The PDK used here is IHP SG13G2 with a modified .lib file: the timing, capacitance and power values were changed, while the .lef, .gds and wire RC files are unchanged. All results below are for the modified .lib, and differ from what the original PDK gives.

`src/rtl/piradspi_cmd_sched.sv`:
```
// Round-robin scheduler sharing one SPI engine among NREQ command requesters; one command in flight.
// Latency: accept at N, engine command from N+1, response to requester at N+3 at best (4-cycle minimum).
// Backpressure: valid/data held until handshake; engine responses are back-pressured outside WAIT_RSP.
module piradspi_cmd_sched #(
    parameter int NREQ           = 4,
    parameter int CMD_WIDTH      = 72,
    parameter int TIMEOUT_CYCLES = 65535
) (
    input  logic                      aclk,
    input  logic                      aresetn,
    input  logic [NREQ-1:0]           s_cmd_tvalid,
    output logic [NREQ-1:0]           s_cmd_tready,
    input  logic [NREQ*CMD_WIDTH-1:0] s_cmd_tdata,
    output logic                      m_cmd_tvalid,
    input  logic                      m_cmd_tready,
    output logic [CMD_WIDTH-1:0]      m_cmd_tdata,
    input  logic                      s_rsp_tvalid,
    output logic                      s_rsp_tready,
    input  logic [15:0]               s_rsp_tdata,
    output logic [NREQ-1:0]           m_rsp_tvalid,
    input  logic [NREQ-1:0]           m_rsp_tready,
    output logic [15:0]               m_rsp_tdata,
    output logic                      busy,
    output logic [$clog2(NREQ)-1:0]   grant,
    output logic                      err_timeout,
    output logic                      err_mismatch,
    output logic [7:0]                err_count
);

    localparam int          GW       = $clog2(NREQ);
    localparam logic [15:0] TMO_LAST = 16'(TIMEOUT_CYCLES - 1);
    localparam logic [7:0]  MAGIC    = 8'hAD;

    typedef enum logic [1:0] {
        S_IDLE,
        S_ISSUE,
        S_WAIT_RSP,
        S_DELIVER
    } state_t;

    state_t                r_state;
    state_t                w_state_nxt;
    logic [CMD_WIDTH-1:0]  r_cmd;
    logic [15:0]           r_rsp;
    logic [15:0]           r_tmo_cnt;
    logic [GW-1:0]         r_grant;
    logic [GW-1:0]         r_last_grant;
    logic                  r_err_timeout;
    logic                  r_err_mismatch;
    logic [7:0]            r_err_count;

    logic [GW-1:0]         w_scan_idx [NREQ];
    logic                  w_sel_vld;
    logic [GW-1:0]         w_sel_idx;
    logic [CMD_WIDTH-1:0]  w_sel_word;
    logic [7:0]            w_id;
    logic                  w_accept;
    logic                  w_match;
    logic                  w_mismatch;
    logic                  w_timeout;
    logic [8:0]            w_err_sum;

    // The command id travels inside the latched word; no separate copy is needed.
    assign w_id     = r_cmd[63:56];
    assign w_accept = (r_state == S_IDLE) && w_sel_vld;

    // Rotating scan order: position k holds requester (last_grant + 1 + k) mod NREQ.
    always_comb begin
        for (int k = 0; k < NREQ; k++) begin
            w_scan_idx[k] = GW'((int'(r_last_grant) + k + 1) % NREQ);
        end
    end

    // Pick the first valid requester in scan order; scanning backwards lets the lowest position win.
    always_comb begin
        w_sel_vld = 1'b0;
        w_sel_idx = '0;
        for (int k = NREQ - 1; k >= 0; k--) begin
            if (s_cmd_tvalid[w_scan_idx[k]]) begin
                w_sel_vld = 1'b1;
                w_sel_idx = w_scan_idx[k];
            end
        end
    end

    // Mux the selected requester's command word out of the packed input bus.
    always_comb begin
        w_sel_word = '0;
        for (int i = 0; i < NREQ; i++) begin
            if (w_sel_idx == GW'(i)) begin
                w_sel_word = s_cmd_tdata[i*CMD_WIDTH +: CMD_WIDTH];
            end
        end
    end

    // State register.
    always_ff @(posedge aclk or negedge aresetn) begin
        if (!aresetn) begin
            r_state <= S_IDLE;
        end else begin
            r_state <= w_state_nxt;
        end
    end

    // Next-state decode and handshake outputs; a matching response beats a same-cycle timeout.
    always_comb begin
        w_state_nxt  = r_state;
        s_cmd_tready = '0;
        m_cmd_tvalid = 1'b0;
        s_rsp_tready = 1'b0;
        m_rsp_tvalid = '0;
        w_match      = 1'b0;
        w_mismatch   = 1'b0;
        w_timeout    = 1'b0;
        case (r_state)
            S_IDLE: begin
                if (w_sel_vld) begin
                    // Gated by reset so no requester sees a ready while the block is held in reset.
                    s_cmd_tready[w_sel_idx] = aresetn;
                    w_state_nxt             = S_ISSUE;
                end
            end
            S_ISSUE: begin
                m_cmd_tvalid = 1'b1;
                if (m_cmd_tready) begin
                    w_state_nxt = S_WAIT_RSP;
                end
            end
            S_WAIT_RSP: begin
                s_rsp_tready = 1'b1;
                if (s_rsp_tvalid && (s_rsp_tdata == {MAGIC, w_id})) begin
                    w_match     = 1'b1;
                    w_state_nxt = S_DELIVER;
                end else begin
                    w_mismatch = s_rsp_tvalid;
                    if (r_tmo_cnt == TMO_LAST) begin
                        w_timeout   = 1'b1;
                        w_state_nxt = S_DELIVER;
                    end
                end
            end
            S_DELIVER: begin
                m_rsp_tvalid[r_grant] = 1'b1;
                if (m_rsp_tready[r_grant]) begin
                    w_state_nxt = S_IDLE;
                end
            end
            default: begin
                w_state_nxt = S_IDLE;
            end
        endcase
    end

    // A timeout and a dropped response can land in the same cycle, so up to two errors count at once.
    assign w_err_sum = {1'b0, r_err_count} + {8'd0, w_timeout} + {8'd0, w_mismatch};

    // Datapath: command/response holding registers, grant tracking, timeout counter, error reporting.
    always_ff @(posedge aclk or negedge aresetn) begin
        if (!aresetn) begin
            r_cmd          <= '0;
            r_rsp          <= '0;
            r_tmo_cnt      <= '0;
            r_grant        <= '0;
            r_last_grant   <= GW'(NREQ - 1);
            r_err_timeout  <= 1'b0;
            r_err_mismatch <= 1'b0;
            r_err_count    <= '0;
        end else begin
            if (w_accept) begin
                r_cmd        <= w_sel_word;
                r_grant      <= w_sel_idx;
                r_last_grant <= w_sel_idx;
            end
            if (r_state == S_ISSUE) begin
                r_tmo_cnt <= '0;
            end else if (r_state == S_WAIT_RSP) begin
                r_tmo_cnt <= r_tmo_cnt + 16'd1;
            end
            if (w_match) begin
                r_rsp <= s_rsp_tdata;
            end else if (w_timeout) begin
                r_rsp <= {8'h00, w_id};
            end
            r_err_timeout  <= w_timeout;
            r_err_mismatch <= w_mismatch;
            r_err_count    <= w_err_sum[8] ? 8'hFF : w_err_sum[7:0];
        end
    end

    assign m_cmd_tdata  = r_cmd;
    assign m_rsp_tdata  = r_rsp;
    assign busy         = (r_state != S_IDLE);
    assign grant        = r_grant;
    assign err_timeout  = r_err_timeout;
    assign err_mismatch = r_err_mismatch;
    assign err_count    = r_err_count;

endmodule
```
`config.mk`:
```
export PLATFORM = ihp-sg13g2
export DESIGN_NAME = piradspi_cmd_sched
export DESIGN_NICKNAME = d
export VERILOG_FILES = /design/src/rtl/piradspi_cmd_sched.sv
export SDC_FILE = /design/constraint.sdc
export NUM_CORES = 1
export LEC_CHECK = 0
export ABC_AREA = 1
export BUFFER_PORTS_ARGS = -buffer_cell sg13g2_buf_2
export CORE_MARGIN = 18
export CORE_UTILIZATION = 50
export DETAILED_ROUTE_END_ITERATION = 8
export LIB_FILES = /design/modified/sg13g2_stdcell_typ_1p20V_25C.lib
export PLACE_DENSITY = 0.95
export SLEW_MARGIN = 0
export SYNTH_ARGS = -nofsm -noshare
export SYNTH_HDL_FRONTEND = slang
export SYNTH_SLANG_ARGS = --single-unit
```
`constraint.sdc`:
```
create_clock -name aclk -period 6.1 [get_ports aclk]
set_input_delay 0.305 -clock aclk [delete_from_list [all_inputs] [get_ports aclk]]
set_output_delay 0.305 -clock aclk [all_outputs]
set_load 0.03 [all_outputs]
```
`ihp-sg13g2_excerpts/config.mk`:
```
# Some lines of ihp-sg13g2/config.mk
# A value set with ?= is a default, which the design's own settings replace.
export DONT_USE_CELLS += \
sg13g2_lgcp_1 \
sg13g2_sighold \
sg13g2_slgcp_1 \
sg13g2_dfrbp_2
export IO_PLACER_V ?= Metal2
export IO_PLACER_H ?= Metal3
export CORE_MARGIN ?= 17.5
export PLACE_DENSITY ?= 0.65
export MIN_ROUTING_LAYER    ?= Metal2
export MAX_ROUTING_LAYER    ?= Metal5
```
`ihp-sg13g2_excerpts/tech.lef`:
```
# Some lines of ihp-sg13g2/lef/sg13g2_tech.lef
LAYER Metal2
  TYPE ROUTING ;
  DIRECTION VERTICAL ;
  PITCH 0.48 ;
  WIDTH 0.20 ;
END Metal2
LAYER Metal3
  TYPE ROUTING ;
  DIRECTION HORIZONTAL ;
  PITCH 0.42 ;
  WIDTH 0.20 ;
END Metal3
LAYER Metal4
  TYPE ROUTING ;
  DIRECTION VERTICAL ;
  PITCH 0.48 ;
  WIDTH 0.20 ;
END Metal4
LAYER Metal5
  TYPE ROUTING ;
  DIRECTION HORIZONTAL ;
  PITCH 0.42 ;
  WIDTH 0.20 ;
END Metal5
# Some lines of ihp-sg13g2/lef/sg13g2_stdcell.lef
SITE CoreSite
  CLASS CORE ;
  SIZE 0.48 BY 3.78 ;
END CoreSite
```
`ihp-sg13g2_excerpts/setRC.tcl`:
```
# Some lines of ihp-sg13g2/setRC.tcl
# kohm/um and pF/um, for estimates until the routed wires are extracted.
set_layer_rc -layer Metal2 -resistance 2.53519E-03 -capacitance 1.69121E-04
set_layer_rc -layer Metal3 -resistance 1.54329E-03 -capacitance 1.82832E-04
set_layer_rc -layer Metal4 -resistance 6.31424E-04 -capacitance 1.66454E-04
set_layer_rc -layer Metal5 -resistance 6.84051E-04 -capacitance 8.57431E-05
set_wire_rc -signal -resistance 2.07259E-03 -capacitance 1.73072E-04
set_wire_rc -clock -resistance 2.48603E-03 -capacitance 1.44812E-04
```
`ihp-sg13g2_excerpts/modified/cells.lib`:
```
/* modified .lib (not the original values) */
/* An excerpt, not the whole library; the values are the modified ones that the flow read. Cells:
   for some kinds of gate, the type with the most instances after synthesis of the first run. It
   also covers part of the worst setup path after synthesis of the first run. Some of that path's
   arcs have their delay table, with only the index points near the path's slews and loads. Where
   several tables fit an arc's edges, the slowest sets its delay; tables that set no delay on this
   path are left out. The other tables are samples, cut to their first index points. Other cells,
   attributes and tables are omitted. */
/* /design/modified/sg13g2_stdcell_typ_1p20V_25C.lib (modified) */
library (sg13g2_stdcell_typ_1p20V_25C) {
  delay_model : table_lookup;
  capacitive_load_unit (1,pf);
  leakage_power_unit : "1pW";
  time_unit : "1ns";
  voltage_unit : "1V";
  nom_voltage : 1.2;
  power_lut_template (POWER_7x7ds1) {
    variable_1 : input_transition_time;
    variable_2 : total_output_net_capacitance;
  }
  lu_table_template (TIMING_DELAY_7x7ds1) {
    variable_1 : input_net_transition;
    variable_2 : total_output_net_capacitance;
  }
  power_lut_template (passive_POWER_7x1ds1) {
    variable_1 : input_transition_time;
  }
  cell (sg13g2_a21oi_1) {
    area : 9.072;
    cell_leakage_power : 75.5548;
    pin (Y) {
      direction : "output";
      function : "!((A1*A2)+B1)";
      max_capacitance : 0.3;
      timing () {
        related_pin : "B1";
        timing_sense : negative_unate;
        timing_type : combinational;
        when : "(A1 * !A2)";
        cell_rise (TIMING_DELAY_7x7ds1) {
          index_1 ("0.0186, 0.0966, 0.174, 0.3294");
          index_2 ("0.001, 0.0234");
          values ( \
            "0.0531022, 0.213458", \
            "0.085769, 0.255743", \
            "0.105675, 0.296068", \
            "0.132529, 0.368081" \
          );
        }
      }
      internal_power () {
        related_pin : "B1";
        rise_power (POWER_7x7ds1) {
          index_1 ("0.0186, 0.0966");
          index_2 ("0.001, 0.0234");
          values ( \
            "0.00216068, 0.00259179", \
            "0.00210341, 0.00235201" \
          );
        }
      }
    }
    pin (A1) {
      direction : "input";
      capacitance : 0.00298378;
    }
    pin (A2) {
      direction : "input";
      capacitance : 0.003019;
    }
    pin (B1) {
      direction : "input";
      capacitance : 0.00284951;
    }
  }
  cell (sg13g2_and3_1) {
    area : 12.7008;
    cell_leakage_power : 159.862;
    pin (X) {
      direction : "output";
      function : "(A*B*C)";
      max_capacitance : 0.3;
      timing () {
        related_pin : "A";
        timing_sense : positive_unate;
        timing_type : combinational;
        cell_rise (TIMING_DELAY_7x7ds1) {
          index_1 ("0.0186, 0.0966");
          index_2 ("0.001, 0.0234, 0.039");
          values ( \
            "0.164518, 0.30288, 0.383332", \
            "0.222711, 0.362007, 0.442986" \
          );
        }
      }
    }
    pin (A) {
      direction : "input";
      capacitance : 0.00339786;
    }
    pin (B) {
      direction : "input";
      capacitance : 0.00336931;
    }
    pin (C) {
      direction : "input";
      capacitance : 0.00338012;
    }
  }
  cell (sg13g2_buf_1) {
    area : 7.2576;
    cell_leakage_power : 137.896;
    pin (X) {
      direction : "output";
      function : "A";
      max_capacitance : 0.3;
    }
    pin (A) {
      direction : "input";
      capacitance : 0.00203705;
    }
  }
  cell (sg13g2_buf_2) {
    area : 9.072;
    pin (X) {
      direction : "output";
      function : "A";
      max_capacitance : 0.6;
      timing () {
        related_pin : "A";
        timing_sense : positive_unate;
        timing_type : combinational;
        cell_rise (TIMING_DELAY_7x7ds1) {
          index_1 ("0.0186, 0.0966");
          index_2 ("0.001, 0.0468");
          values ( \
            "0.0627965, 0.141346", \
            "0.104729, 0.18449" \
          );
        }
        cell_fall (TIMING_DELAY_7x7ds1) {
          index_1 ("0.0186, 0.0966, 0.174");
          index_2 ("0.001, 0.0468");
          values ( \
            "0.0683734, 0.137276", \
            "0.109008, 0.179367", \
            "0.135724, 0.208216" \
          );
        }
      }
    }
    pin (A) {
      direction : "input";
      capacitance : 0.00235733;
    }
  }
  cell (sg13g2_dfrbpq_1) {
    area : 48.9888;
    cell_leakage_power : 520.726;
    pin (Q) {
      direction : "output";
      function : "IQ";
      max_capacitance : 0.3;
      timing () {
        related_pin : "CLK";
        timing_sense : non_unate;
        timing_type : rising_edge;
        cell_rise (TIMING_DELAY_7x7ds1) {
          index_1 ("0.0186, 0.0966");
          index_2 ("0.001, 0.0234, 0.039");
          values ( \
            "0.189138, 0.268083, 0.320495", \
            "0.234598, 0.314239, 0.366792" \
          );
        }
      }
    }
    pin (CLK) {
      direction : "input";
      capacitance : 0.00285277;
      internal_power () {
        rise_power (passive_POWER_7x1ds1) {
          index_1 ("0.0186, 0.0966");
          values ( \
            "0.0184482, 0.017803" \
          );
        }
      }
    }
    pin (D) {
      direction : "input";
      capacitance : 0.00146221;
    }
    pin (RESET_B) {
      direction : "input";
      capacitance : 0.00523926;
    }
    ff (IQ,IQN) {
      clear : "RESET_B'";
      clocked_on : "CLK";
      next_state : "D";
    }
  }
  cell (sg13g2_inv_1) {
    area : 5.4432;
    cell_leakage_power : 78.754;
    pin (Y) {
      direction : "output";
      function : "!(A)";
      max_capacitance : 0.3;
      timing () {
        related_pin : "A";
        timing_sense : negative_unate;
        timing_type : combinational;
        cell_fall (TIMING_DELAY_7x7ds1) {
          index_1 ("0.0186, 0.0966, 0.174, 0.3294");
          index_2 ("0.001, 0.0234, 0.039");
          values ( \
            "0.0268431, 0.0974001, 0.143921", \
            "0.0535737, 0.159098, 0.209901", \
            "0.0680492, 0.205058, 0.264832", \
            "0.0863569, 0.273834, 0.350943" \
          );
        }
      }
    }
    pin (A) {
      direction : "input";
      capacitance : 0.00367034;
    }
  }
  cell (sg13g2_mux2_1) {
    area : 18.144;
    cell_leakage_power : 246.339;
    pin (X) {
      direction : "output";
      function : "(!S*A0)+(S*A1)";
      max_capacitance : 0.3;
      timing () {
        related_pin : "A0";
        timing_sense : positive_unate;
        timing_type : combinational;
        cell_rise (TIMING_DELAY_7x7ds1) {
          index_1 ("0.0186, 0.0966");
          index_2 ("0.001, 0.0234");
          values ( \
            "0.0925374, 0.175255", \
            "0.134134, 0.217242" \
          );
        }
      }
    }
    pin (A0) {
      direction : "input";
      capacitance : 0.00314202;
    }
    pin (A1) {
      direction : "input";
      capacitance : 0.00325961;
    }
    pin (S) {
      direction : "input";
      capacitance : 0.00570685;
    }
  }
  cell (sg13g2_nand2_1) {
    area : 7.2576;
    cell_leakage_power : 50.3723;
    pin (Y) {
      direction : "output";
      function : "!(A*B)";
      max_capacitance : 0.3;
      timing () {
        related_pin : "A";
        timing_sense : negative_unate;
        timing_type : combinational;
        cell_rise (TIMING_DELAY_7x7ds1) {
          index_1 ("0.0186, 0.0966, 0.174");
          index_2 ("0.001, 0.0234");
          values ( \
            "0.0415739, 0.158954", \
            "0.0799812, 0.237009", \
            "0.0991481, 0.298854" \
          );
        }
      }
    }
    pin (A) {
      direction : "input";
      capacitance : 0.00277049;
    }
    pin (B) {
      direction : "input";
      capacitance : 0.002859;
    }
  }
  cell (sg13g2_nor2_1) {
    area : 7.2576;
    pin (Y) {
      direction : "output";
      function : "!(A+B)";
      max_capacitance : 0.3;
      timing () {
        related_pin : "B";
        timing_sense : negative_unate;
        timing_type : combinational;
        cell_fall (TIMING_DELAY_7x7ds1) {
          index_1 ("0.0186, 0.0966, 0.174, 0.3294");
          index_2 ("0.001, 0.0234");
          values ( \
            "0.0375152, 0.126096", \
            "0.073866, 0.204826", \
            "0.0932696, 0.263608", \
            "0.117766, 0.351506" \
          );
        }
      }
    }
    pin (A) {
      direction : "input";
      capacitance : 0.00285824;
    }
    pin (B) {
      direction : "input";
      capacitance : 0.00274392;
    }
  }
  cell (sg13g2_nor2b_1) {
    area : 9.072;
    cell_leakage_power : 89.878;
    pin (Y) {
      direction : "output";
      function : "!(A+!B_N)";
      max_capacitance : 0.3;
      timing () {
        related_pin : "A";
        timing_sense : negative_unate;
        timing_type : combinational;
        cell_fall (TIMING_DELAY_7x7ds1) {
          index_1 ("0.174, 0.3294, 0.6408");
          index_2 ("0.001, 0.0234, 0.039");
          values ( \
            "0.093163, 0.263597, 0.338876", \
            "0.117578, 0.351489, 0.448514", \
            "0.149145, 0.480103, 0.612291" \
          );
        }
      }
      internal_power () {
        related_pin : "B_N";
        rise_power (POWER_7x7ds1) {
          index_1 ("0.0186, 0.0966");
          index_2 ("0.001, 0.0234, 0.039");
          values ( \
            "0.00571925, 0.00593849, 0.00592284", \
            "0.00558866, 0.00586928, 0.00599208" \
          );
        }
      }
    }
    pin (A) {
      direction : "input";
      capacitance : 0.00274807;
    }
    pin (B_N) {
      direction : "input";
      capacitance : 0.00212997;
    }
  }
  cell (sg13g2_nor3_1) {
    area : 9.072;
    pin (Y) {
      direction : "output";
      function : "!(A+B+C)";
      max_capacitance : 0.3;
      timing () {
        related_pin : "C";
        timing_sense : negative_unate;
        timing_type : combinational;
        cell_rise (TIMING_DELAY_7x7ds1) {
          index_1 ("0.0186, 0.0966");
          index_2 ("0.001, 0.0234");
          values ( \
            "0.0939987, 0.437594", \
            "0.136677, 0.487897" \
          );
        }
      }
    }
    pin (A) {
      direction : "input";
      capacitance : 0.00283032;
    }
    pin (B) {
      direction : "input";
      capacitance : 0.00284092;
    }
    pin (C) {
      direction : "input";
      capacitance : 0.00272483;
    }
  }
  cell (sg13g2_o21ai_1) {
    area : 9.072;
    cell_leakage_power : 160.833;
    pin (Y) {
      direction : "output";
      function : "!((A1+A2)*B1)";
      max_capacitance : 0.3;
      timing () {
        related_pin : "A1";
        timing_sense : negative_unate;
        timing_type : combinational;
        cell_rise (TIMING_DELAY_7x7ds1) {
          index_1 ("0.0186, 0.0966, 0.174");
          index_2 ("0.001, 0.0234, 0.039");
          values ( \
            "0.116304, 0.389111, 0.575912", \
            "0.165906, 0.445496, 0.632789", \
            "0.198158, 0.493751, 0.68173" \
          );
        }
      }
    }
    pin (A1) {
      direction : "input";
      capacitance : 0.00306811;
    }
    pin (A2) {
      direction : "input";
      capacitance : 0.00303995;
    }
    pin (B1) {
      direction : "input";
      capacitance : 0.00292076;
    }
  }
  cell (sg13g2_tielo) {
    area : 7.2576;
    cell_leakage_power : 48.0138;
    pin (L_LO) {
      direction : "output";
      function : "0";
    }
  }
  cell (sg13g2_xnor2_1) {
    area : 14.5152;
    cell_leakage_power : 157.761;
    pin (Y) {
      direction : "output";
      function : "!(A^B)";
      max_capacitance : 0.3;
      timing () {
        related_pin : "A";
        timing_sense : non_unate;
        timing_type : combinational;
        cell_rise (TIMING_DELAY_7x7ds1) {
          index_1 ("0.0186, 0.0966, 0.174");
          index_2 ("0.001, 0.0234");
          values ( \
            "0.0826821, 0.283351", \
            "0.124545, 0.332246", \
            "0.150552, 0.374478" \
          );
        }
      }
    }
    pin (A) {
      direction : "input";
      capacitance : 0.00562179;
    }
    pin (B) {
      direction : "input";
      capacitance : 0.00508831;
    }
  }
}
```
# results with the modified .lib
* Word level (Yosys, flattened, before mapping) *
Index checks and enable logic that the tools add are counted.

operators by class
  magnitude comparators = 8
  eq/ne operators = 12
  mux-type cells = 49
  reduce and logical (&&, ||, !) cells = 10
  bitwise gates (word level) = 1
  add/subtract/negate cells = 9

operator list
  cell                                                                                  number
  72-bit 2-to-1 mux                                                                     4
  16-bit 2-to-1 mux                                                                     4
  1-bit 2-to-1 mux                                                                      20
  2-bit by 3-bit less-than comparator with 1-bit output (second input constant)         6
  2-bit 2-to-1 mux                                                                      9
  16-bit by 1-bit adder with 16-bit output (second input constant)                      1
  16-bit == test                                                                        1
  16-bit == test (second input constant)                                                1
  4-bit 2-to-1 mux                                                                      3
  1-bit binary-select mux with 2-bit select                                             5
  8-bit by 1-bit adder with 9-bit output                                                1
  9-bit by 1-bit adder with 9-bit output                                                1
  2-bit by 1-bit adder with 2-bit output (second input constant)                        4
  2-bit == test (second input constant)                                                 4
  8-bit 2-to-1 mux                                                                      1
  2-bit one-hot mux with 4 select lines                                                 1
  2-bit inequality test (second input constant)                                         3
  2-bit nonzero test                                                                    3
  2-bit adder (second input constant)                                                   2
  4-bit AND                                                                             1
  1-bit demux with 2-bit select                                                         2
  2-bit by 1-bit == test with 1-bit output (second input constant)                      2
  2-bit by 1-bit greater-or-equal comparator with 1-bit output (second input constant)  2
  1-bit logical AND                                                                     4
  other kinds (3)                                                                       4

storage, ports and cells
  bits of input ports = 316
  bits in registers = 120

* Logic depth before layout (Yosys ltp) *
Gate-level depths: netlist of the first run.

  depth after elaboration = 15
  mapped depth = 17

* Worst setup path after synthesis of the first run *
Ideal clock, no wire load.

  path kind = input port to output port
  start point = input s_cmd_tvalid[2]
  end point = output s_cmd_tready[2]
  data required time = 5,795 ps
  path slack = 3,435 ps
  stages on the path = 15
  arrival = 2,360 ps
  path through = inv_1 nor2_1 a21oi_1 nor2_1 a21oi_1 nor3_1 nor3_1 nor2b_1 a21oi_1 inv_1 nor2_1 buf_2 inv_1 buf_2 nor2_1

on the way
  longest elaborated chain between the ends = 13
  elaborated cells on any way between the ends = 24

RTL lines
  element                                                                                                                                                      RTL line  source
  from (decl)                                                                                                                                                  11        input logic [NREQ-1:0] s_cmd_tvalid,
  1-bit binary-select mux with 2-bit select                                                                                                                    79        if (s_cmd_tvalid[w_scan_idx[k]]) begin
  1-bit 2-to-1 mux (not written as such)                                                                                                                       79
  2-bit 2-to-1 mux (4 in series)                                                                                                                               79
  2-bit by 3-bit less-than comparator with 1-bit output (not written as such) or 2-bit by 1-bit greater-or-equal comparator with 1-bit output (tied branches)  119       s_cmd_tready[w_sel_idx] = aresetn;
  1-bit logical AND (not written as such)                                                                                                                      119
  1-bit 2-to-1 mux (not written as such)                                                                                                                       119
  1-bit demux with 2-bit select                                                                                                                                119
  4-bit AND (no line)                                                                                                                                          -
  4-bit 2-to-1 mux *                                                                                                                                           117       if (w_sel_vld) begin
  4-bit 2-to-1 mux *                                                                                                                                           115       case (r_state)
  to (decl)                                                                                                                                                    12        output logic [NREQ-1:0] s_cmd_tready,

Mark *: on every way between the ends. The rest lies on a longest branch, timed or not. The select of a mux whose other input is x is not followed.

* Worst setup path in the final report of the first run *
  start point = register r_last_grant[0]
  end point = output s_cmd_tready[2]

on the way
  longest elaborated chain between the ends = 15
  elaborated cells on any way between the ends = 30

RTL lines
  element                                                                                                                                                      RTL line  source
  from (decl)                                                                                                                                                  47        logic [GW-1:0] r_last_grant;
  from (signal assigned)                                                                                                                                       164       r_last_grant <= GW'(NREQ - 1);
  from (signal assigned)                                                                                                                                       172       r_last_grant <= w_sel_idx;
  2-bit adder                                                                                                                                                  70        w_scan_idx[k] = GW'((int'(r_last_grant) + k + 1) % NREQ);
  2-bit by 1-bit adder with 2-bit output                                                                                                                       70
  1-bit binary-select mux with 2-bit select                                                                                                                    79
  1-bit 2-to-1 mux (not written as such)                                                                                                                       79
  2-bit 2-to-1 mux (4 in series)                                                                                                                               79
  2-bit by 3-bit less-than comparator with 1-bit output (not written as such) or 2-bit by 1-bit greater-or-equal comparator with 1-bit output (tied branches)  119
  1-bit logical AND (not written as such)                                                                                                                      119
  1-bit 2-to-1 mux (not written as such)                                                                                                                       119
  1-bit demux with 2-bit select                                                                                                                                119
  4-bit AND (no line)                                                                                                                                          -
  4-bit 2-to-1 mux *                                                                                                                                           117
  4-bit 2-to-1 mux *                                                                                                                                           115

Marked as above.

* Use of the excerpt's cells after synthesis of the first run *
instances and area
  cell              number  total area (sq um)
  dfrbpq_1          113     5,535.7
  a21oi_1           110     997.9
  inv_1             107     582.4
  nor2b_1           71      644.1
  buf_1             54      391.9
  nor2_1            42      304.8
  nor3_1            26      235.9
  nand2_1           22      159.7
  xnor2_1           9       130.6
  buf_2             5       45.4
  mux2_1            4       72.6
  o21ai_1           4       36.3
  and3_1            2       25.4
  tielo             1       7.3
  other types (17)  208     2,536.9
  all cells         778     11,706.9

* Cell delays on the worst setup path before layout of the first run *
Ideal clock, no wire load.

start of the path
  path kind = input port to output port
  input arrival = 0.3050 ns

arcs
  cell     arc      transitions   input slew (ns)  load capacitance (pF)  arc delay (ns)  arrival at the output (ns)
  inv_1    A -> Y   fall -> rise  0.0000           0.0028                 0.0280          0.3330
  nor2_1   B -> Y   rise -> fall  0.0215           0.0028                 0.0460          0.3790
  a21oi_1  B1 -> Y  fall -> rise  0.0492           0.0094                 0.1272          0.5062
  nor2_1   B -> Y   rise -> fall  0.1288           0.0056                 0.1119          0.6182
  a21oi_1  B1 -> Y  fall -> rise  0.0986           0.0028                 0.1000          0.7181
  nor3_1   C -> Y   rise -> fall  0.0762           0.0026                 0.0789          0.7970
  nor3_1   C -> Y   fall -> rise  0.0764           0.0058                 0.2001          0.9971
  nor2b_1  A -> Y   rise -> fall  0.2023           0.0028                 0.1121          1.1092
  a21oi_1  B1 -> Y  fall -> rise  0.0811           0.0150                 0.1840          1.2932
  inv_1    A -> Y   rise -> fall  0.1849           0.0080                 0.1134          1.4066
  nor2_1   B -> Y   fall -> rise  0.0815           0.0024                 0.1074          1.5140
  buf_2    A -> X   rise -> rise  0.0878           0.0286                 0.1479          1.6618
  inv_1    A -> Y   rise -> fall  0.0785           0.0261                 0.1533          1.8151
  buf_2    A -> X   fall -> fall  0.1256           0.0268                 0.1591          1.9742
  nor2_1   B -> Y   fall -> rise  0.0623           0.0300                 0.3861          2.3603

at the end point
  arrival = 2.3603 ns
  data required time = 5.7950 ns
  path slack = 3.4347 ns

# results with the modified .lib
==> results of run 1 <==
[per-layer routing]
layer	vias up	GRT usage, %	part of all wire, %
Metal5	-	0	0.30
Metal2	3825	37.2	47
Metal3	471	25.2	46
Metal4	12	0.776	6.5
Metal1	3874	-	-
[synth_stat cells, types with 9 or more instances]
cell type / instances
a21o_1: 14
xnor2_1: 9
nand2_1: 22
nor3_1: 26
a221oi_1: 63
a22oi_1: 85
nor2_1: 42
a21oi_1: 110
nor2b_1: 71
nand3_1: 11
inv_1: 107
buf_1: 54
dfrbpq_1: 113
[final timing paths]
kind                            slack [ps]            start              end  depth (start not counted)
max in group asynchronous             4520          aresetn  m_cmd_tdata[44]                          6
worst min register to register         370  m_cmd_tdata[48]  m_cmd_tdata[48]                          2
worst min-delay path                   180     s_rsp_tvalid     err_mismatch                          3
min in group asynchronous              410          aresetn  r_last_grant[1]                          2
worst max-delay path                  1890  r_last_grant[0]  s_cmd_tready[2]                         15
worst max register to register        2120  r_last_grant[0]  m_cmd_tdata[60]                         17
[worst min-delay path, cell delays in order]
cell	delay, ps
buf_2	80
nand2_2	90
inv_1	50
[cell families (layout without fill, tap and decap cells)]
group	after synthesis	in the layout	share of synthesized area, %
other	1	3	0.0620
buffers and inverters	175	689	9.49
multiplexers	4	4	0.620
XOR/XNOR	11	11	1.36
AO/OA/AOI/OAI	278	278	26.3
flip-flops	113	113	47.3
AND/OR/NAND/NOR	196	196	14.9
[sequential cells by signal (all words and copies together), names as in the netlist]
register and count:
grant 2, err_timeout 1, m_rsp_tdata 9, r_state 2
err_count 8, r_last_grant 2, err_mismatch 1, m_cmd_tdata 72
r_tmo_cnt 16
[metrics by stage]
stage	utilization [%]	cells	power, mW	hold WS, ps
6_report	75.7	1294	6.10	179
5_1_grt	75.7	1294	6.34	162
4_1_cts	75.7	1294	6.05	159
3_5_place_dp	68.2	1230	4.76	368
3_3_place_gp	68.2	1230	4.70	361
2_1_floorplan	-	780	3.93	352
[placed cells by master (no fill, tap or decap), types with 14 or more instances in the layout]
cell type  count
buf_1         87
buf_2        423
nor2_1        42
buf_4         15
a21oi_1      110
nand2_1       22
a221oi_1      63
a22oi_1       85
buf_8         33
nor3_1        26
dfrbpq_1     113
nor2b_1       71
inv_1        107
a21o_1        14
buf_16        16
[layout make-up]
class | instances | share of cell area (%)
Tie cell | 3 | 0.125
Timing Repair Buffer | 510 | 25.6
Clock buffer | 64 | 9.86
Multi-Input combinational cell | 489 | 29.0
Inverter | 115 | 3.77
Sequential cell | 113 | 31.7
[power by group]
group | switching (mW) | total, mW | internal (mW)
clock network | 0.300 | 1.26 | 0.958
registers | 0.145 | 2.52 | 2.37
logic | 1.51 | 2.33 | 0.816
total | 1.96 | 6.10 | 4.14
==> reports/metrics.yaml, run 1 <==
sta:
  finalSetupViolCount: 0
  period_minus_slack_ps: 4210
  slew_headroom_pct: 71.7
  fmax_ghz: 0.237
  fin_ws_ps: 1890
  rsz0062_at_grt: "false"
  tightest_slew_ps: 709
  fin_crit_sh_pct: 69.0
  fanout_violations: 1
  skew_ps: 4.85
  drv_slew: 0
  tns_ps: 0
  finalHoldViolations: 0
die:
  die-area_um2: 35700
  num_rows: 40
  io_pins: 427
  core-area_um2: 23100
  initial_utilization_pct: 50.7
  die-height_um: 189
  die_w_um: 189
  taps: 0
grt:
  grt_pass1_vias: 8105
  grt_use_total_pct: 15.4
  grt_first_pass_wirelength_mm: 61.2
  grt_start_max_net_pins: 17
  antenna_found_initial: 0
  overflow: 0
synthesis:
  ys_ff_latch: 113
  ys_types: 31
  ys.flop_type: "dfrbpq_1"
  synthCells: 778
  yosysTopAreaCellShare_pct: 47.3
  synth_area_um2: 11700
  seq_area_frac_synth_pct: 47.3
  synth_area_leaders: "dfrbpq_1 (47%), a21oi_1 (8.5%), a22oi_1 (7.9%)"
  yosysTopAreaCell: "dfrbpq_1"
  ys_warn_count: 1
  avgSynthCellArea_um2: 15.1
clocking:
  cts_resized: 0
  cts_buffers: 49
  cts_tree: "built"
  clock_latency_ps: 400
  cts.clk_slew.worst_paths_ps: 30
  cts_htree_levels: 5
  post-cts-setup-buffers: 0
  cts_hold_buf: 0
  cts_root_buf: "buf_8"
  cts_sinks: 113
  clk_path_buf_depth: 3
outcome:
  violations: "fanout limit"
  outcome: "finished, violations left"
hold_path:
  min_path_type: "in -> reg"
worst_setup_path:
  slowest_delay_ps: 590
  timing.critical_path.mode_cell: "nor2_1"
  cpMaxStageDelayCell: "nor2_1"
  cp_cell_sequence: "buf_1 -> nor2_1 -> a21oi_1 -> nor2_1 -> a21oi_1 -> nor3_1 -> nor3_1 -> nor2b_1 -> a21oi_1 -> inv_1 -> nor2_1 -> inv_1 -> buf_1 -> nor2_1 -> buf_2"
  worst_ep_required_time_ps: 5790
  critPathBufInv: 5
  end_kind: "output port"
  crit_family: "simple AND/OR/NAND/NOR gates"
  path_class: "reg -> out"
  start_kind: "flop"
  path_max_fanout: 8
  worstPathArrival_ps: 3910
routing:
  metal2Wirelength_mm: 20.1
  routed_via_density: 6.32
  drtPass1Iterations: 5
  wl_metal4_mm: 2.75
  wl_per_cell_um: 33.0
  drt-initial-drc-count: 800
  vias: 8182
  wl_metal3_mm: 19.7
  wirelength_mm: 42.6
  ant_nets: 0
  route.detailed.drc: 0
placed_design:
  hpwlAfterDp_mm: 34.4
  place_ws_ps: 2190
  io_buffers: 423
  gp_congestion: 0.701
  dpl_cell_area_um2: 15700
layout:
  regArea_um2: 5540
  multi_input_area_um2: 5060
  drive_gt1_share_pct: 39.6
  syn_to_final_growth_pct: 49.1
  n_antenna_cell: 0
  n_fill_cell: 930
  nets: 1597
  finalInstanceArea_um2: 17500
power_and_ir_drop:
  power_density_nw_per_um2: 349
  p_leak_nw: 493
  ir_worst_vdd_v: 0.00409
job:
  maxCapViolCount: 0
No activity file was read; power rests on OpenSTA's default activity.
==> run 2, diff against run 1 <==
--- a/config.mk
+++ b/config.mk
@@ -8,10 +8,10 @@
 export ABC_AREA = 1
 export BUFFER_PORTS_ARGS = -buffer_cell sg13g2_buf_2
 export CORE_MARGIN = 18
-export CORE_UTILIZATION = 50
+export CORE_UTILIZATION = 46
 export DETAILED_ROUTE_END_ITERATION = 8
 export LIB_FILES = /design/modified/sg13g2_stdcell_typ_1p20V_25C.lib
-export PLACE_DENSITY = 0.95
+export PLACE_DENSITY = 0.94
 export SLEW_MARGIN = 0
 export SYNTH_ARGS = -nofsm -noshare
 export SYNTH_HDL_FRONTEND = slang
==> constraint.sdc (replaced) <==
create_clock -name aclk -period 4.2 [get_ports aclk]
set_input_delay 0.21 -clock aclk [delete_from_list [all_inputs] [get_ports aclk]]
set_output_delay 0.21 -clock aclk [all_outputs]
set_load 0.03 [all_outputs]
# results with the modified .lib
==> run 2 against run 1 <==
The run still ends with fanout limit unresolved. Sequential power up 45%. Routed wire length increased by 0.81%. First-iteration DRC count down 5.6%. Die area increased by 7.0%. Global-route usage shrank 0.84 points. Design area grew 0.38%. Largest cell class unchanged. Clock skew rose by 12 ps. Core utilization is 4.5 points lower.
==> reports/metrics.yaml, run 2 (same netlist as run 1, synthesis figures left out) <==
clocking:
  clk_path_buf_depth: 3  # unchanged
  clock_latency_ps: 410  # about the same
  cts_tree: "built"
  cts_resized: 0  # unchanged
  cts_htree_levels: 5  # unchanged
  cts_hold_buf: 0  # unchanged
  cts_sinks: 113  # unchanged
  cts_root_buf: "buf_8"
  post-cts-setup-buffers: 0  # unchanged
  cts.clk_slew.worst_paths_ps: 30  # about the same
  cts_buffers: 49  # unchanged
job:
  maxCapViolCount: 0  # unchanged
die:
  taps: 0  # unchanged
  die-height_um: 196  # +3.4%
  num_rows: 41  # +2.5%
  io_pins: 427  # unchanged
  initial_utilization_pct: 47.6  # -3.2 points
  core-area_um2: 24600  # +6.7%
  die-area_um2: 38200  # +7.0%
  die_w_um: 196  # +3.4%
routing:
  drtPass1Iterations: 5  # unchanged
  drt-initial-drc-count: 755  # -5.6%
  wl_metal3_mm: 19.8  # +0.46%
  ant_nets: 0  # unchanged
  wirelength_mm: 43.0  # +0.81%
  routed_via_density: 6.26  # -1.0%
  metal2Wirelength_mm: 20.1  # +0.14%
  wl_metal4_mm: 3.02  # +9.7%
  vias: 8149  # -0.40%
  wl_per_cell_um: 33.0  # +0.19%
  route.detailed.drc: 0  # unchanged
worst_setup_path:
  timing.critical_path.mode_cell: "buf_1"
  cpMaxStageDelayCell: "dfrbpq_1"
  worst_ep_required_time_ps: 4430  # -1360 ps
  cp_cell_sequence: "buf_1 -> nor2_1 -> a21oi_1 -> nor2_1 -> a21oi_1 -> nor3_1 -> nor3_1 -> nor2b_1 -> a21oi_1 -> inv_1 -> nor2_1 -> buf_1 -> buf_1 -> buf_1 -> buf_1 -> buf_1 -> a221oi_1 -> a22oi_1"
  start_kind: "flop"
  worst_r2r_path_depth: 18  # +1
  end_kind: "flop"
  slowest_delay_ps: 270  # -320 ps
  r2r-start: "r_last_grant[0]"
  rrSetupSlack_ps: 550  # -1570 ps
  r2r-end: "m_cmd_tdata[38]"
  path_max_fanout: 8  # unchanged
  path_class: "reg -> reg"
  worstPathArrival_ps: 3880  # -30 ps
layout:
  regArea_um2: 5540  # unchanged
  finalInstanceArea_um2: 17500  # +0.38%
  syn_to_final_growth_pct: 49.7
  largest_reg_flops: 72  # unchanged
  nets: 1605  # +0.50%
  final_cells: 1302  # +0.62%
  drive_gt1_share_pct: 39.5  # -0.090 points
  multi_input_area_um2: 5060  # unchanged
  layout_commonest_cell: "buf_2"
  n_antenna_cell: 0  # unchanged
  final_cell_mix: "buf_2 (424), dfrbpq_1 (113), a21oi_1 (110)"
  n_fill_cell: 1058  # +14%
placed_design:
  io_buffers: 423  # unchanged
  place_ws_ps: 678  # -1510 ps
  hpwlAfterDp_mm: 35.3  # +2.6%
  dp_cells: 1238  # +0.65%
  gp_congestion: 0.695  # -0.84%
  dpl_cell_area_um2: 15800  # +0.43%
sta:
  fmax_ghz: 0.274
  skew_ps: 16.5  # +11.6 ps
  drv_slew: 0  # unchanged
  finalSetupViolCount: 0  # unchanged
  period_minus_slack_ps: 3650
  fin_ws_ps: 545  # -1340 ps
  fin_crit_sh_pct: 87.0
  slew_headroom_pct: 77.3  # +5.6 points
  hold-worst-slack_ps: 70.0  # -109 ps
  tns_ps: 0  # unchanged
  fanout_violations: 1  # unchanged
  finalHoldViolations: 0  # unchanged
  rsz0062_at_grt: "false"
  tightest_slew_ps: 569  # -140 ps
grt:
  grt_use_total_pct: 14.6  # -0.84 points
  grt_first_pass_wirelength_mm: 62.4  # +1.9%
  grt_pass1_vias: 8095  # -0.12%
  overflow: 0  # unchanged
  antenna_found_initial: 0  # unchanged
  grt_start_max_net_pins: 17  # unchanged
power_and_ir_drop:
  power_density_nw_per_um2: 506  # +45%
  p_leak_nw: 567  # +15%
  ir_worst_vdd_v: 0.00610  # +49%
hold_path:
  min_path_cells: 3  # unchanged
  hold_path_end: "err_mismatch"
  min_path_type: "in -> reg"
  hp-start: "s_rsp_tvalid"
outcome:
  violations: "fanout limit"
  outcome: "finished, violations left"
run 2: critical path: cells and delay by family, from the launching register on:
family	cells	cell delay (ps)
compound gates	5	840
flops	1	270
buf+inv	7	1470
simple gates	6	910
run 2: through the flow:
| stage | util (%) | power (mW) |
|---|---|---|
| floorplan | - | 5.71 |
| global placement | 64.2 | 6.87 |
| detailed placement | 64.2 | 6.96 |
| CTS | 71.2 | 8.82 |
| global route | 71.2 | 9.25 |
| finish | 71.2 | 8.88 |
run 2: layer usage:
layer	part of all wire, %	track usage [%]
Metal2	47	34.9
Metal3	46	23.7
Metal4	7.0	1.15
Metal5	0.21	0
run 2: worst max path at each step:
stage,start,endpoint,slack (ps),depth (start not counted)
detailed placement,r_last_grant[0],m_cmd_tdata[11],680,18
finish,r_last_grant[0],m_cmd_tdata[38],550,18
global placement,r_last_grant[0],m_cmd_tdata[11],850,18
CTS,r_last_grant[0],m_cmd_tdata[38],640,18
floorplan,m_cmd_tdata[62],err_count[0],1560,14
global route,r_last_grant[0],m_cmd_tdata[38],130,18
run 2: report_power, final:
part | switching (mW) | internal, mW
Clock | 0.441 | 1.39
Sequential | 0.207 | 3.44
Combinational | 2.18 | 1.22
Total | 2.83 | 6.05
run 2: final cells by class:
cell class	instances	area share [%]
Clock buffer	64	9.82
Multi-Input combinational cell	489	28.8
Inverter	115	3.76
Sequential cell	113	31.6
Timing Repair Buffer	518	25.9
Tie cell	3	0.124
==> run 3, diff against run 2 <==
--- a/config.mk
+++ b/config.mk
@@ -6,8 +6,8 @@
 export NUM_CORES = 1
 export LEC_CHECK = 0
 export ABC_AREA = 1
-export BUFFER_PORTS_ARGS = -buffer_cell sg13g2_buf_2
-export CORE_MARGIN = 18
+export BUFFER_PORTS_ARGS = -buffer_cell sg13g2_buf_4
+export CORE_MARGIN = 22
 export CORE_UTILIZATION = 46
 export DETAILED_ROUTE_END_ITERATION = 8
 export LIB_FILES = /design/modified/sg13g2_stdcell_typ_1p20V_25C.lib
# results with the modified .lib
==> run 3 against run 2 <==
The run still ends with fanout limit unresolved. Clock power about the same. Clock-buffer cell count unchanged. Highest routed layer unchanged. Via count up 0.43%. Sequential power about the same. Sequential cell count unchanged. Combinational power up 10%. Final cell count down 0.31%. Setup slack better by 150 ps. Critical path type is now reg -> out. Critical path depth down 5. Worst hold slack worse by 20 ps. Clock skew down 10 ps.
==> reports/metrics.yaml, run 3 (same netlist as run 1, synthesis figures left out) <==
clocking:
  cts_hold_buf: 0  # unchanged
  cts_buffers: 49  # unchanged
  cts_root_buf: "buf_8"
  clk_path_buf_depth: 3  # unchanged
  cts_resized: 0  # unchanged
  cts.clk_slew.worst_paths_ps: 30  # about the same
  cts_sinks: 113  # unchanged
  post-cts-setup-buffers: 0  # unchanged
  cts_htree_levels: 5  # unchanged
  clock_latency_ps: 400  # about the same
  cts_tree: "built"
hold_path:
  min_path_type: "in -> reg"
  hp-start: "s_rsp_tvalid"
job:
  maxCapViolCount: 0  # unchanged
layout:
  syn_to_final_growth_pct: 69.1
  largest_reg_flops: 72  # unchanged
  final_cell_mix: "buf_4 (438), dfrbpq_1 (113), a21oi_1 (110)"
  final_cells: 1298  # -0.31%
  drive_gt1_share_pct: 39.7  # +0.20 points
  n_antenna_cell: 0  # unchanged
  utilization_pct: 78.3  # +7.1 points
  layout_commonest_cell: "buf_4"
  n_fill_cell: 956  # -9.6%
  nets: 1601  # -0.25%
power_and_ir_drop:
  power_density_nw_per_um2: 466  # -8.0%
  p_leak_nw: 564  # -0.54%
  ir_worst_vdd_v: 0.0136  # +120%
sta:
  tns_ps: 0  # unchanged
  drv_slew: 0  # unchanged
  fmax_ghz: 0.286  # +4.4%
  finalHoldViolations: 0  # unchanged
  finalSetupViolCount: 0  # unchanged
  fanout_violations: 1  # unchanged
  fin_crit_sh_pct: 83.3  # -3.7 points
  hold-worst-slack_ps: 49.6  # -20.4 ps
  fin_ws_ps: 700  # +154 ps
  slew_headroom_pct: 76.9  # -0.43 points
  skew_ps: 6.20  # -10.3 ps
  period_minus_slack_ps: 3500  # -154 ps
  rsz0062_at_grt: "false"
  tightest_slew_ps: 580  # +10.9 ps
routing:
  vias: 8184  # +0.43%
  drtPass1Iterations: 4  # -1
  wl_per_cell_um: 37.1  # +12%
  route.detailed.drc: 0  # unchanged
  drt-initial-drc-count: 718  # -4.9%
  routed_via_density: 6.31  # +0.74%
  routed.top_layer: "Metal5"
  wl_metal3_mm: 22.3  # +13%
  ant_nets: 0  # unchanged
  wl_metal4_mm: 3.32  # +9.8%
  metal2Wirelength_mm: 22.3  # +11%
  wirelength_mm: 48.1  # +12%
worst_setup_path:
  path_max_fanout: 7  # -1
  path_class: "reg -> out"
  cp_cell_sequence: "buf_1 -> nand2_1 -> o21ai_1 -> nor2_1 -> nor3_1 -> nor3_1 -> nor2b_1 -> a21oi_1 -> inv_1 -> nor2_1 -> buf_1 -> and3_1 -> buf_4"
  cpMaxStageDelayCell: "nor2_1"
  r2r-start: "r_last_grant[0]"
  worstPathArrival_ps: 3290  # -590 ps
  start_kind: "flop"
  startpoint: "r_last_grant[0]"
  worst_ep_required_time_ps: 3990  # -440 ps
  end_kind: "output port"
  slowest_delay_ps: 330  # +60 ps
placed_design:
  place_ws_ps: 768  # +89.8 ps
  hpwlAfterDp_mm: 40.0  # +13%
  gp_congestion: 0.710  # +2.2%
  io_buffers: 423  # unchanged
  dp_cells: 1234  # -0.32%
die:
  die-height_um: 204  # +4.1%
  die_w_um: 204  # +4.1%
  num_rows: 42  # +2.4%
  initial_utilization_pct: 46.3  # -1.3 points
  core-area_um2: 25300  # +2.7%
  taps: 0  # unchanged
  die-area_um2: 41400  # +8.3%
  io_pins: 427  # unchanged
grt:
  grt_first_pass_wirelength_mm: 69.0  # +11%
  grt_use_total_pct: 15.4  # +0.77 points
  grt_start_max_net_pins: 17  # unchanged
  grt_pass1_vias: 8455  # +4.4%
  antenna_found_initial: 0  # unchanged
  overflow: 0  # unchanged
outcome:
  outcome: "finished, violations left"
  violations: "fanout limit"
-- run 3: area by class of cell --
cell class	count	area [um^2]	area share, %
Clock buffer	64	1720	8.70
Inverter	115	659	3.33
Multi-Input combinational cell	489	5060	25.5
Sequential cell	113	5540	28.0
Tie cell	3	21.8	0.110
Timing Repair Buffer	514	6810	34.4
-- run 3: worst max-delay path: cells and delay by family, from the launching register on --
kind | cells | cell delay (ps)
DFF | 1 | 260
buffers and inverters | 4 | 730
AOI/OAI and AO/OA | 2 | 390
and+or+nand+nor | 7 | 1510
-- run 3: final timing paths --
kind	end	slack, ps	cells after the start
max in group asynchronous	m_rsp_tdata[7]	2930	5
setup reg to reg	m_cmd_tdata[54]	710	13
setup / recovery	s_cmd_tready[0]	700	13
hold reg to reg	m_cmd_tdata[26]	380	1
min in group asynchronous	m_cmd_tdata[52]	320	2
hold / removal	err_mismatch	50	3
-- run 3: routing by layer --
metal,global-route usage [%],up-vias
Metal5,0,-
Metal3,25.2,458
Metal4,1.66,14
Metal2,35.9,3827
Metal1,-,3885
-- run 3: power by group --
group          internal (mW)  switching, mW
Sequential              3.44          0.214
Clock                   1.39          0.433
Combinational           1.46           2.29
-- run 3: per-stage QoR --
step	cell area, um^2	total power [mW]
floorplan	11700	5.71
global placement	18100	7.17
detailed placement	18100	7.29
CTS	19800	9.18
global route	19800	9.60
finish	19800	9.23
